File: config.mk
export PLATFORM = ihp-sg13g2
export DESIGN_NAME = fp_to_int
export DESIGN_NICKNAME = d
export VERILOG_FILES = /design/src/rtl/fp_to_int.sv
export SDC_FILE = /design/constraint.sdc
export NUM_CORES = 1
export LEC_CHECK = 0
export BUFFER_PORTS_ARGS = -buffer_cell sg13g2_buf_2
export CORE_ASPECT_RATIO = 0.75
export CORE_MARGIN = 20
export CORE_UTILIZATION = 31
export CTS_CLUSTER_SIZE = 7
export DETAILED_ROUTE_END_ITERATION = 12
export GPL_ROUTABILITY_DRIVEN = 1
export SETUP_SLACK_MARGIN = 0.02
export SKIP_CTS_REPAIR_TIMING = 1
export SLEW_MARGIN = 10
export SYNTH_ARGS = -nofsm -noshare
export SYNTH_HDL_FRONTEND = slang
export SYNTH_SLANG_ARGS = --single-unit
export TNS_END_PERCENT = 20
File: constraint.sdc
create_clock -name clk -period 6.85 [get_ports clk]
set_input_delay 1.37 -clock clk [delete_from_list [all_inputs] [get_ports clk]]
set_output_delay 1.37 -clock clk [all_outputs]
set_load 0.01 [all_outputs]
File: src/rtl/fp_to_int.sv
// fp_to_int: binary32 to integer converter with trunc/RNE rounding, saturation and an LATENCY-deep enable-gated pipeline.
module fp_to_int #(
  parameter int OUT_WIDTH = 32,
  parameter int LATENCY   = 3
) (
  input  logic                 clk,
  input  logic                 areset,
  input  logic                 en,
  input  logic                 in_valid,
  input  logic [31:0]          a,
  input  logic                 is_signed,
  input  logic                 rnd,
  output logic                 out_valid,
  output logic [OUT_WIDTH-1:0] q,
  output logic                 invalid,
  output logic                 inexact
);
  localparam int FW = OUT_WIDTH + 25;
  localparam int MW = OUT_WIDTH + 2;
  localparam int DW = OUT_WIDTH + 2;
  logic                 sgn;
  logic [7:0]           ex;
  logic [22:0]          man;
  logic                 is_nan, is_denorm, huge, tiny, g, st, up, rng;
  logic [7:0]           sh;
  logic [FW-1:0]        fx;
  logic [OUT_WIDTH:0]   ip;
  logic [MW-1:0]        mag, lim;
  logic [OUT_WIDTH-1:0] qmax, qmin, cq;
  logic                 cinv, cinx;
  logic [LATENCY-1:0]   v;
  logic [DW-1:0]        d [LATENCY];
  assign {sgn, ex, man} = a;
  // fx holds |a| * 2^24: integer part above bit 24, guard at bit 23, sticky below.
  // Exponents too small to reach 0.5 wrap sh past FW, so fx and ip collapse to zero.
  always_comb begin
    is_nan    = (&ex) & (|man);
    is_denorm = ~|ex;
    huge      = ex >= 8'(OUT_WIDTH + 128);
    tiny      = ex < 8'd126;
    sh        = ex - 8'd126;
    fx        = FW'({1'b1, man}) << sh;
    ip        = fx[FW-1:24];
    g         = tiny ? 1'b0 : fx[23];
    st        = tiny ? 1'b1 : |fx[22:0];
    up        = rnd & g & (st | ip[0]);
    mag       = MW'(ip) + MW'(up);
    lim       = is_signed ? (sgn ? {3'b001, {(OUT_WIDTH-1){1'b0}}} : {3'b000, {(OUT_WIDTH-1){1'b1}}})
                          : (sgn ? '0 : {2'b00, {OUT_WIDTH{1'b1}}});
    rng       = huge | (mag > lim);
    qmax      = is_signed ? {1'b0, {(OUT_WIDTH-1){1'b1}}} : '1;
    qmin      = is_signed ? {1'b1, {(OUT_WIDTH-1){1'b0}}} : '0;
    cinv      = is_nan | rng;
    cq        = is_nan ? qmax : rng ? (sgn ? qmin : qmax)
              : (sgn ? -mag[OUT_WIDTH-1:0] : mag[OUT_WIDTH-1:0]);
    cinx      = ~cinv & (is_denorm ? |man : (g | st));
  end
  // Data stages load only behind a valid token so outputs stay zero until the first result.
  always_ff @(posedge clk or posedge areset) begin
    if (areset) begin
      v <= '0;
      for (int i = 0; i < LATENCY; i++) d[i] <= '0;
    end else if (en) begin
      v[0] <= in_valid;
      if (in_valid) d[0] <= {cq, cinv, cinx};
      for (int i = 1; i < LATENCY; i++) begin
        v[i] <= v[i-1];
        if (v[i-1]) d[i] <= d[i-1];
      end
    end
  end
  assign out_valid = v[LATENCY-1];
  assign {q, invalid, inexact} = d[LATENCY-1];
endmodule

---- Word-level counts from Yosys, hierarchy flattened ----
Cells that the tools add are included.
word-level totals
  bits in registers ....................... 105
  input port bits ......................... 38
  logic and storage cells ................. 39
  output and inout port bits .............. 35
cells by class
  mux-type cells .......................... 12
  shift-type cells ........................ 1
  $add $sub $neg .......................... 3
  magnitude comparators ................... 3
  reduce and logical (&&, ||, !) cells .... 7
  bitwise logic cells ..................... 9
operators by type and width
  cell                                                                  number
  32-bit 2-to-1 mux                                                     9
  24-bit by 8-bit left shift with 57-bit output                         1
  23-bit OR reduction                                                   2
  33-bit by 1-bit adder with 34-bit output                              1
  34-bit by 32-bit > comparator with 1-bit output                       1
  32-bit negation                                                       1
  8-bit >= comparator, second input constant                            1
  8-bit by 7-bit < comparator with 1-bit output, second input constant  1
  8-bit AND reduction                                                   1
  8-bit OR reduction                                                    1
  8-bit by 7-bit subtractor with 8-bit output, second input constant    1
  2-bit AND reduction                                                   3
  1-bit bitwise AND                                                     4
  1-bit bitwise OR                                                      4
  1-bit 2-to-1 mux                                                      3
  1-bit inverter                                                        1

---- Depth between registers and ports, before layout ----
Gate-level depths: netlist of the first run.
  word-level depth ........................ 12
  mapped depth ............................ 24
  gate-level depth less buffers ........... 14

---- Worst setup path after synthesis of the first run ----
OpenSTA, ideal clock, no wires.
  kind .................................... input-to-reg
  start point ............................. input a[23]
  end point ............................... register d[73] (netlist bit)
  stages .................................. 22
  arrival ................................. 3835 ps
  setup time .............................. 126 ps
  path buffers ............................ 8
  setup slack ............................. 2889 ps
  data required time ...................... 6724 ps
  cell sequence ........................... buf_4 buf_8 buf_8 buf_4 buf_4 mux4_1 mux2_1 nand3_1 nand4_1 a21o_1 a22oi_1 and4_1 buf_1 mux2_1 nand2_1 nor4_1 a21o_1 buf_8 nand2_2 buf_4 a221oi_1 o21ai_1
on the way
  word-level cells in the longest chain between the ends .. 11
  elaborated cells between the ends (all ways) .. 19
  classes of those cells .................. 3 x add/sub; 3 x order compare; 1 x shift; 5 x mux; 5 x bitwise; 2 x reduce/logical
ends and longest elaborated chain
  item                                                                                       line    source
  start, declared                                                                            10      input logic [31:0] a,
  8-bit by 7-bit subtractor with 8-bit output                                                41      sh = ex - 8'd126;
  24-bit by 8-bit left shift with 57-bit output                                              42      fx = FW'({1'b1, man}) << sh;
  23-bit OR reduction                                                                        45      st = tiny ? 1'b1 : |fx[22:0];
  1-bit 2-to-1 mux                                                                           45
  1-bit bitwise OR                                                                           46      up = rnd & g & (st | ip[0]);
  1-bit bitwise AND                                                                          46
  33-bit by 1-bit adder with 34-bit output                                                   47      mag = MW'(ip) + MW'(up);
  32-bit negation / 34-bit by 32-bit > comparator with 1-bit output (equally long branches)  55, 50
  32-bit 2-to-1 mux / 1-bit bitwise OR (equally long branches)                               55, 50
  32-bit 2-to-1 mux                                                                          54      cq = is_nan ? qmax : rng ? (sgn ? qmin : qmax)
  32-bit 2-to-1 mux *                                                                        54
  end signal, assigned by index                                                              68      if (v[i-1]) d[i] <= d[i-1];
  end, declared                                                                              32      logic [DW-1:0] d [LATENCY];
Every way passes the cells marked *; elsewhere a longest branch is shown, timed or not.
A chain may end at the register's enable or synchronous reset.

---- Final worst setup path of the first run ----
  start point ............................. input a[24]
  end point ............................... register d[84] (netlist bit)
Same word-level chain as after synthesis.

==> impl_results.md, run 1 <==
- Number of max-slew violations in the final report: 0
- Fin Clk Skew: 0.00420 ns
- Sequential share of the synthesized area: 28.9%
- Mapped Nets: 1297
- Average routed wire per standard cell: 35.2 microns
- Achievable clock frequency: 0.189 GHz
- Path type of the worst setup path: in -> reg
- Number of buffers created by CTS: 25
- Number of I/O pins: 73
- Synth area leader: dfrbpq_1
- RSZ-0062 raised after global routing: no
- Number of nets in the layout: 1343
- Clock tree from TritonCTS: built
- Proportion of power drawn by the clock network: 24.7%
- Multiplexer area fraction after synthesis: 14.2%
- TritonRoute pass-1 iters: 5
- Non-Filler Cell Area, Final: 18500 sq um
- Sink Count: 105
- Max cap viols: 0
- Insertion delay of the later-clocked pin in the worst-skew pair: 0.29 ns
- Via Count: 9927
- Layout cell share with drive strength beyond 1: 9.39%
- Cell chosen for the clock root: buf_8
- Number of hold violations in the final report: 0
- First-pass GRT wire length: 70.4 mm
- Fraction of power spent switching nets: 24.3%
- DP HPWL: 37.8 mm
- Proportion of netlist area held by the largest area contributor: 28.9%
- Total congestion overflow after global routing: 0
- Non-Filler Instances: 1310
- Final min period: 5.30 ns
- Power Internal: 1.66 mW
- Power consumption: 2.20 mW
- Final-report setup violation count: 0
- Total routed wirelength: 46.1 mm
- Number of cell rows: 54
- Cell Area, Synth: 17800 sq um
- Worst min-delay path class: reg -> reg
- Largest fanout of any net on the critical path: 8
- Total cell area at the placement stage: 17700 sq um
- Die Span X: 317 microns
- Endpoint class of the critical path: register
- Overall Global Routing Usage: 7.53%
- Status: finished clean
- Biggest area contributors in the synthesized netlist: dfrbpq_1 (29%), mux2_1 (9.3%), o21ai_1 (5.0%), nand2_1 (5.0%), mux4_1 (4.9%)
- Via count of the first global-routing pass: 10.1k
- Worst path required time: 7.01 ns
- Starting Density: 31.6%
- Area share of xor/xnor cells in the synthesized design: 2.29%
- Least setup slack across all paths after layout: 1.55 ns
- Comb pwr share: 24.1%
- Portion of total power attributed to sequential cells: 51.3%
- Final clock period utilization by the worst path: 77.4%
- Number of antenna violations at the first check in global routing: 0
- CTS clock-pin slew for the worst setup and hold paths: 0.03 ns
- Number of nets with antenna violations after routing: 0
- Maximum number of pins on one net before global-route repair: 9
- IR Drop Worst-Case VDD: 3630 uV
- Max transition margin: 74.7%
- Via count normalized by instance count: 7.58
- Post-synthesis simple-gate area fraction: 26.3%
- Core Region: 56300 sq um
- Post-synthesis to final-layout area growth: 3.94%
- Initial DRC count: 762
- Height of the die: 247 microns
- Aggregate negative setup slack: 0 ns
- Area of the die: 78300 sq um
- Port Buffers: 72
- Dpl ws: 1.37 ns
- Least-Margin Pin Slew: 0.634 ns
- Number of distinct library cell variants in the gate-level netlist after synthesis: 38
- Number of inserted diodes: 0
- Switching power: 0.534 mW
- Count of warnings emitted by yosys: 1
- Placed instance count: 1278
- Avg Cell Area, Syn: 14.1 sq um
- DR DRC count: 0
- GP Congestion: 0.616
- Tapcells: 0
- Dominant combinational cell family by area after synthesis: simple AND/OR/NAND/NOR gates
- Gate count after technology mapping: 1259
- Complex-gate fraction of the synthesized area: 17.9%
- Critical Path AT: 5.46 ns
- Leakage power of the design: 2440 nW
- Htree depth: 4
- Power density over the cells: 119 nW/um^2
- Crit path launch type: primary input
- CTS max path bufs: 3
- Max-fanout violation count: 0
- Yosys reg bits: 105
==> kinds of logic (layout without fill, tap and decap cells) <==
| logic type | after synthesis | after routing |
|---|---|---|
| simple gates | 498 | 498 |
| compound gates | 300 | 300 |
| buf+inv | 214 | 265 |
| mux | 114 | 114 |
| flops | 105 | 105 |
| xor+xnor | 28 | 28 |
==> power groups by stage <==
stage	registers (mW)	clock network [mW]	logic (mW)
4_1_cts	1.13	0.546	0.528
6_report	1.13	0.541	0.529
3_3_place_gp	1.13	0	0.523
5_1_grt	1.14	0.571	0.580
2_1_floorplan	1.12	0	0.393
3_5_place_dp	1.14	0	0.525
==> worst max-delay path: stages <==
cell	delay (ns)
buf_2	0.06
buf_1	0.18
buf_1	0.22
buf_1	0.22
buf_1	0.25
or3_1	0.16
mux2_1	0.10
and2_1	0.14
a22oi_1	0.16
a221oi_1	0.37
and3_2	0.24
buf_1	0.16
nand3_1	0.32
nor2_1	0.28
nor4_1	0.11
o21ai_1	0.17
a21o_1	0.15
buf_1	0.16
nand2_2	0.15
buf_1	0.18
a221oi_1	0.22
o21ai_1	0.10
==> path summary, 6_finish.rpt <==
kind | slack (ns) | to | startpoint | depth (start not counted)
worst max-delay path | 1.55 | d[84] | a[24] | 22
worst min-delay path | 0.28 | d[64] | d[64] | 2
worst max register to register | 5.65 | q[8] | v[1] | 4
worst min register to register | 0.28 | d[64] | d[64] | 2
max in group asynchronous | 4.53 | d[46] | areset | 6
min in group asynchronous | 1.45 | d[96] | areset | 2
==> sequential cells by signal, indices dropped and copies added, names as in the netlist <==
name / cells
d: 68
q: 32
v: 3
inexact: 1
invalid: 1
==> placed cells by master (no fill, tap or decap), types with 33 or more instances in the layout <==
master	count
and2_1	34
nand2_1	122
inv_1	49
a22oi_1	67
a21oi_1	63
nand3_1	56
nor2_1	66
mux2_1	91
dfrbpq_1	105
nand4_1	33
buf_2	72
a221oi_1	37
buf_1	117
o21ai_1	98
==> synth_stat cells <==
cell and number:
nand2_1 122, buf_1 107, dfrbpq_1 105, o21ai_1 98, mux2_1 91, a22oi_1 67
nor2_1 66, a21oi_1 63, nand3_1 56, inv_1 42, a221oi_1 37, buf_2 36
and2_1 34, nand4_1 33, a21o_1 30, nor3_1 27, mux4_1 23, nor2b_1 23
nor4_1 23, xnor2_1 22, nand2b_1 18, and4_1 16, or2_1 16, and3_1 15
buf_4 15, nand3b_1 13, buf_8 12, or3_1 10, nor4_2 7, or4_1 7
xor2_1 6, a21oi_2 5, nor3_2 5, nor2_2 4, inv_2 2, and3_2 1
nand2_2 1, nor2b_2 1
==> routing by layer <==
layer | wire length, microns | global-route usage, %
Metal5 | 782 | 0.212
Metal4 | 3330 | 0.432
Metal3 | 23000 | 14.0
Metal2 | 19000 | 15.5
==> final cells by class <==
class,count,area [sq um]
clock inverter,7,38.1
clock buffer,25,764
multi-input combinational,940,10800
fill,3776,37800
sequential,105,5140
timing repair buffer,189,1500
inverter,44,243
==> metrics by stage <==
step	hold WS (ns)	util, %
after floorplan	0.262	-
after global placement	0.275	31.4
after detailed placement	0.278	31.4
after CTS	0.286	32.8
after global routing	0.301	32.8
final	0.282	32.8
(Power assumes the default switching activity.)
==> inputs of run 2 (changes only) <==
==> constraint.sdc (replaced) <==
create_clock -name clk -period 4.7 [get_ports clk]
set_input_delay 0.94 -clock clk [delete_from_list [all_inputs] [get_ports clk]]
set_output_delay 0.94 -clock clk [all_outputs]
set_load 0.01 [all_outputs]
==> run 2 against run 1 <==
  * The flow now finishes with violations (fanout limit)
  * Core utilization rose by 0.38 points
  * Sequential power rose by 45%
  * Wire length rose by 3.1%
  * Hold slack improved by 0.0025 ns
  * Power rose by 46%
  * Critical path type unchanged
  * Non-clock buffer count rose by 28
  * Final cell count rose by 1.5%
  * Worst setup slack got worse by 1.1 ns
  * Flip-flop and latch count did not move
  * First-iteration DRC count fell by 6.7%
  * Count of clock-buffer cells in the layout fell by 8
  * Design area rose by 1.1%
==> impl_results.md, run 2 (synthesis results as in run 1) <==
- Number of buffers created by CTS: 17
- Total congestion overflow after global routing: 0
- Htree depth: 4
- Failing checks: fanout limit
- Average routed wire per standard cell: 35.7 microns
- Startpoint of the most critical setup path: a[25]
- Number of nets in the layout: 1363
- Largest fanout of any net on the critical path: 8
- Placed instance count: 1306
- Height of the die: 247 microns
- Core Region: 56300 sq um
- Most flop-heavy register: d
- GP Congestion: 0.683
- Number of cell rows: 54
- RSZ-0062 raised after global routing: no
- Insertion delay of the later-clocked pin in the worst-skew pair: 0.29 ns
- Clock tree from TritonCTS: built
- Dpl ws: 0.331 ns
- First-pass GRT wire length: 72.0 mm
- Max-fanout violation count: 1
- DR DRC count: 0
- Power density over the cells: 171 nW/um^2
- Initial DRC count: 711
- Number of antenna violations at the first check in global routing: 0
- Port Buffers: 72
- Overall Global Routing Usage: 7.78%
- Worst min-delay path class: reg -> reg
- Post-route core utilization: 33.2%
- Via count of the first global-routing pass: 10.2k
- Max cap viols: 0
- Number of I/O pins: 73
- Achievable clock frequency: 0.238 GHz
- Via Count: 10.1k
- Startpoint of the worst-slack reg-to-reg timing path: v[0]
- Leading cell type in the layout, fill and taps excluded: buf_1
- Status: finished with violations
- TritonRoute pass-1 iters: 5
- Leakage power of the design: 2440 nW
- Area of the die: 78300 sq um
- Final-report setup violation count: 0
- Path type of the worst setup path: in -> reg
- CTS clock-pin slew for the worst setup and hold paths: 0.03 ns
- Number of hold violations in the final report: 0
- Cell chosen for the clock root: buf_8
- Least setup slack across all paths after layout: 0.490 ns
- Via count normalized by instance count: 7.60
- DP HPWL: 39.2 mm
- IR Drop Worst-Case VDD: 3340 uV
- Aggregate negative setup slack: 0 ns
- Sink Count: 105
- Fin Clk Skew: 0.00333 ns
- Flip-flop count of the largest register after layout: 68
- CTS max path bufs: 2
- Tapcells: 0
- Critical hold path startpoint: d[61]
- Leading cell types in the layout, fill and taps excluded: buf_1 (138), nand2_1 (122), dfrbpq_1 (105)
- Non-Filler Instances: 1330
- Critical Path AT: 4.38 ns
- Max transition margin: 80.1%
- Die Span X: 317 microns
- Worst path required time: 4.87 ns
- Final clock period utilization by the worst path: 89.6%
- Total routed wirelength: 47.5 mm
- Layout cell share with drive strength beyond 1: 9.17%
- Number of filler instances in the final layout: 3709
- Starting Density: 31.6%
- Number of inserted diodes: 0
- Least-Margin Pin Slew: 0.499 ns
- Post-synthesis to final-layout area growth: 5.13%
- Maximum number of pins on one net before global-route repair: 17
- Final min period: 4.21 ns
- Endpoint class of the critical path: register
- Power consumption: 3.20 mW
- Number of max-slew violations in the final report: 0
- Crit path launch type: primary input
- Number of nets with antenna violations after routing: 0
[run 2: final timing paths]
check                           endpoint  slack, ns  cells past startpoint
min in group asynchronous          q[31]       0.99                      2
worst max-delay path               d[79]       0.49                     18
worst min register to register     d[61]       0.28                      2
worst min-delay path               d[61]       0.28                      2
max in group asynchronous          q[13]       2.78                      6
worst max register to register     d[60]       3.61                      6
[run 2: area by class of cell]
class,count,area (sq um),share of cell area [%]
Timing Repair Buffer,217,1730,9.25
Clock inverter,7,38.1,0.204
Clock buffer,17,749,4.01
Sequential cell,105,5140,27.5
Multi-Input combinational cell,940,10800,57.7
Inverter,44,243,1.30
[run 2: critical path, stage by stage]
cell and delay [ns]:
buf_2 0.07, buf_1 0.14, and4_1 0.20, buf_1 0.18
a21oi_2 0.17, o21ai_1 0.23, a21o_1 0.21, a221oi_1 0.35
nand3_1 0.35, o21ai_1 0.19, nand2_1 0.20, or4_1 0.23
o21ai_1 0.14, a21o_1 0.21, nand2_2 0.07, buf_1 0.15
a221oi_1 0.25, o21ai_1 0.09
[run 2: power by group]
group	internal, mW	total, mW	switching [mW]
combinational	0.351	0.790	0.439
sequential	1.56	1.64	0.0819
clock	0.514	0.774	0.258
total	2.42	3.20	0.779
[run 2: through the flow]
step | instance area, sq um | hold slack (ns)
after floorplan | 17800 | 0.262
after CTS | 18700 | 0.286
final | 18700 | 0.284
after global routing | 18700 | 0.307
after global placement | 17900 | 0.276
after detailed placement | 17900 | 0.278
[run 2: metal layers]
layer   routed length, microns  track usage (%)
Metal4                    2830            0.318
Metal2                   19800             15.9
Metal3                   23100             14.3
Metal5                    1770            0.715
==> inputs of run 3 (changes only) <==
==> constraint.sdc (replaced) <==
create_clock -name clk -period 4.7 [get_ports clk]
set_input_delay 0.235 -clock clk [delete_from_list [all_inputs] [get_ports clk]]
set_output_delay 0.235 -clock clk [all_outputs]
set_load 0.01 [all_outputs]
==> run 3 against run 2 <==
  * The flow still finishes with violations (fanout limit)
  * Global-route usage is 0.15 points lower
  * Clock power hardly changed
  * Design area is 0.86% lower
  * Flip-flop and latch count stayed put
  * Count of clock-buffer cells in the layout stayed put
  * Highest routed layer unchanged
  * Clock skew is 0.0016 ns higher
  * Register-to-register slack got worse by 0.13 ns
  * Via count decreased by 1.7%
  * Final cell count fell by 1.4%
  * Critical path type unchanged
==> impl_results.md, run 3 (synthesis results as in run 1) <==
- Status: finished with violations
- Failing checks: fanout limit
- Buf+Inv Stages, Crit Path: 5
- Most flop-heavy register: d
- First-pass GRT wire length: 70.8 mm
- Most used cell, CP: buf_1
- Fin Clk Skew: 0.00488 ns
- Total routed wirelength: 46.3 mm
- Layout cell share with drive strength beyond 1: 8.77%
- Via Count: 9935
- Aggregate negative setup slack: 0 ns
- Initial DRC count: 703
- Htree depth: 4
- Number of antenna violations at the first check in global routing: 0
- Via count normalized by instance count: 7.58
- FF-to-FF setup slack: 3.48 ns
- Tapcells: 0
- Least setup slack across all paths after layout: 0.727 ns
- Non-Filler Cell Area, Final: 18500 sq um
- Height of the die: 247 microns
- Max cap viols: 0
- Number of nets in the layout: 1344
- Worst path required time: 4.87 ns
- Cell chosen for the clock root: buf_8
- Non-Filler Instances: 1311
- Max transition margin: 79.4%
- Clock tree from TritonCTS: built
- Leakage power of the design: 2440 nW
- Number of hold violations in the final report: 0
- Number of inserted diodes: 0
- Overall Global Routing Usage: 7.64%
- GP Congestion: 0.615
- Worst min-delay path class: in -> reg
- Tightest hold margin: 0.157 ns
- Leading cell types in the layout, fill and taps excluded: buf_1 (126), nand2_1 (122), dfrbpq_1 (105)
- Core Region: 56300 sq um
- Family with the most delay on the worst path: simple AND/OR/NAND/NOR gates
- Number of buffers created by CTS: 17
- Maximum number of pins on one net before global-route repair: 17
- Max-fanout violation count: 1
- Post-synthesis to final-layout area growth: 4.22%
- Endpoint class of the critical path: register
- CTS clock-pin slew for the worst setup and hold paths: 0.03 ns
- Starting Density: 31.6%
- Total congestion overflow after global routing: 0
- Largest fanout of any net on the critical path: 8
- Flip-flop count of the largest register after layout: 68
- Number of cell rows: 54
- Port Buffers: 72
- DR DRC count: 0
- Insertion delay of the later-clocked pin in the worst-skew pair: 0.30 ns
- CTS max path bufs: 2
- Number of I/O pins: 73
- RSZ-0062 raised after global routing: no
- Sequential cell area: 5140 sq um
- Number of max-slew violations in the final report: 0
- Sink Count: 105
- Power consumption: 3.20 mW
- Critical Path AT: 4.14 ns
- Least-Margin Pin Slew: 0.517 ns
- Power density over the cells: 172 nW/um^2
- Final min period: 3.97 ns
- Post-route core utilization: 32.9%
- Average routed wire per standard cell: 35.3 microns
- Path type of the worst setup path: in -> reg
- Achievable clock frequency: 0.252 GHz
- Number of filler instances in the final layout: 3753
- Cells along the critical path: buf_2, nand4_1, nor3_2, o21ai_1, a21o_1, a221oi_1, and3_2, buf_1, nand3_1, nor2_1, nor4_1, o21ai_1, a21o_1, buf_1, nand2_2, buf_1, buf_1, a21oi_1, a22oi_1
- Final clock period utilization by the worst path: 84.5%
- Via count of the first global-routing pass: 10.1k
- Cell with the biggest individual delay on the critical path: nor3_2
- IR Drop Worst-Case VDD: 3690 uV
- Multi-input logic area: 10800 sq um
- Placed instance count: 1287
- Total cell area at the placement stage: 17800 sq um
- Die Span X: 317 microns
- Crit path launch type: primary input
- Final-report setup violation count: 0
- DP HPWL: 38.1 mm
- Area of the die: 78300 sq um
- Maximum cell stage delay along the critical path: 0.42 ns
- Leading cell type in the layout, fill and taps excluded: buf_1
- Number of nets with antenna violations after routing: 0
- TritonRoute pass-1 iters: 5
- Dpl ws: 0.587 ns
[run 3: cell count changes in the layout (fill, tap and decap cells not counted)]
cell	previous run	this run
buf_1	138	126
buf_4	2	0
buf_2	77	72
[run 3: final cells by class]
type                       count  area share (%)
inverter                      44            1.31
sequential                   105            27.7
timing repair buffer         198            8.46
clock buffer                  17            4.04
clock inverter                 7           0.206
multi-input combinational    940            58.2
[run 3: worst reg2reg max path, stage delays in order (launching register included)]
cell and delay [ns]:
dfrbpq_1 0.18, nand2_1 0.09, buf_1 0.18, buf_1 0.20
buf_1 0.25, mux2_1 0.21
[run 3: power breakdown]
part           total (mW)  switching [mW]  internal, mW
clock               0.776           0.260         0.514
combinational       0.779           0.432         0.346
sequential           1.64          0.0822          1.56
total                3.20           0.774          2.42
[run 3: layer usage]
layer | track usage (%) | routed length (microns) | vias up | part of all wire [%]
Metal5 | 0.296 | 946 | - | 2.0
Metal1 | - | - | 4714 | -
Metal4 | 0.308 | 2710 | 76 | 5.8
Metal3 | 14.3 | 23100 | 538 | 50
Metal2 | 15.7 | 19600 | 4607 | 42
[run 3: worst paths after layout]
kind                       depth (start not counted)  startpoint  endpoint
setup / recovery                                  19       a[26]     d[74]
setup reg to reg                                   5        v[0]     d[46]
max in group asynchronous                          6      areset     d[51]
hold / removal                                     2          en      v[2]
hold reg to reg                                    2       d[63]     d[63]
min in group asynchronous                          2      areset     q[28]
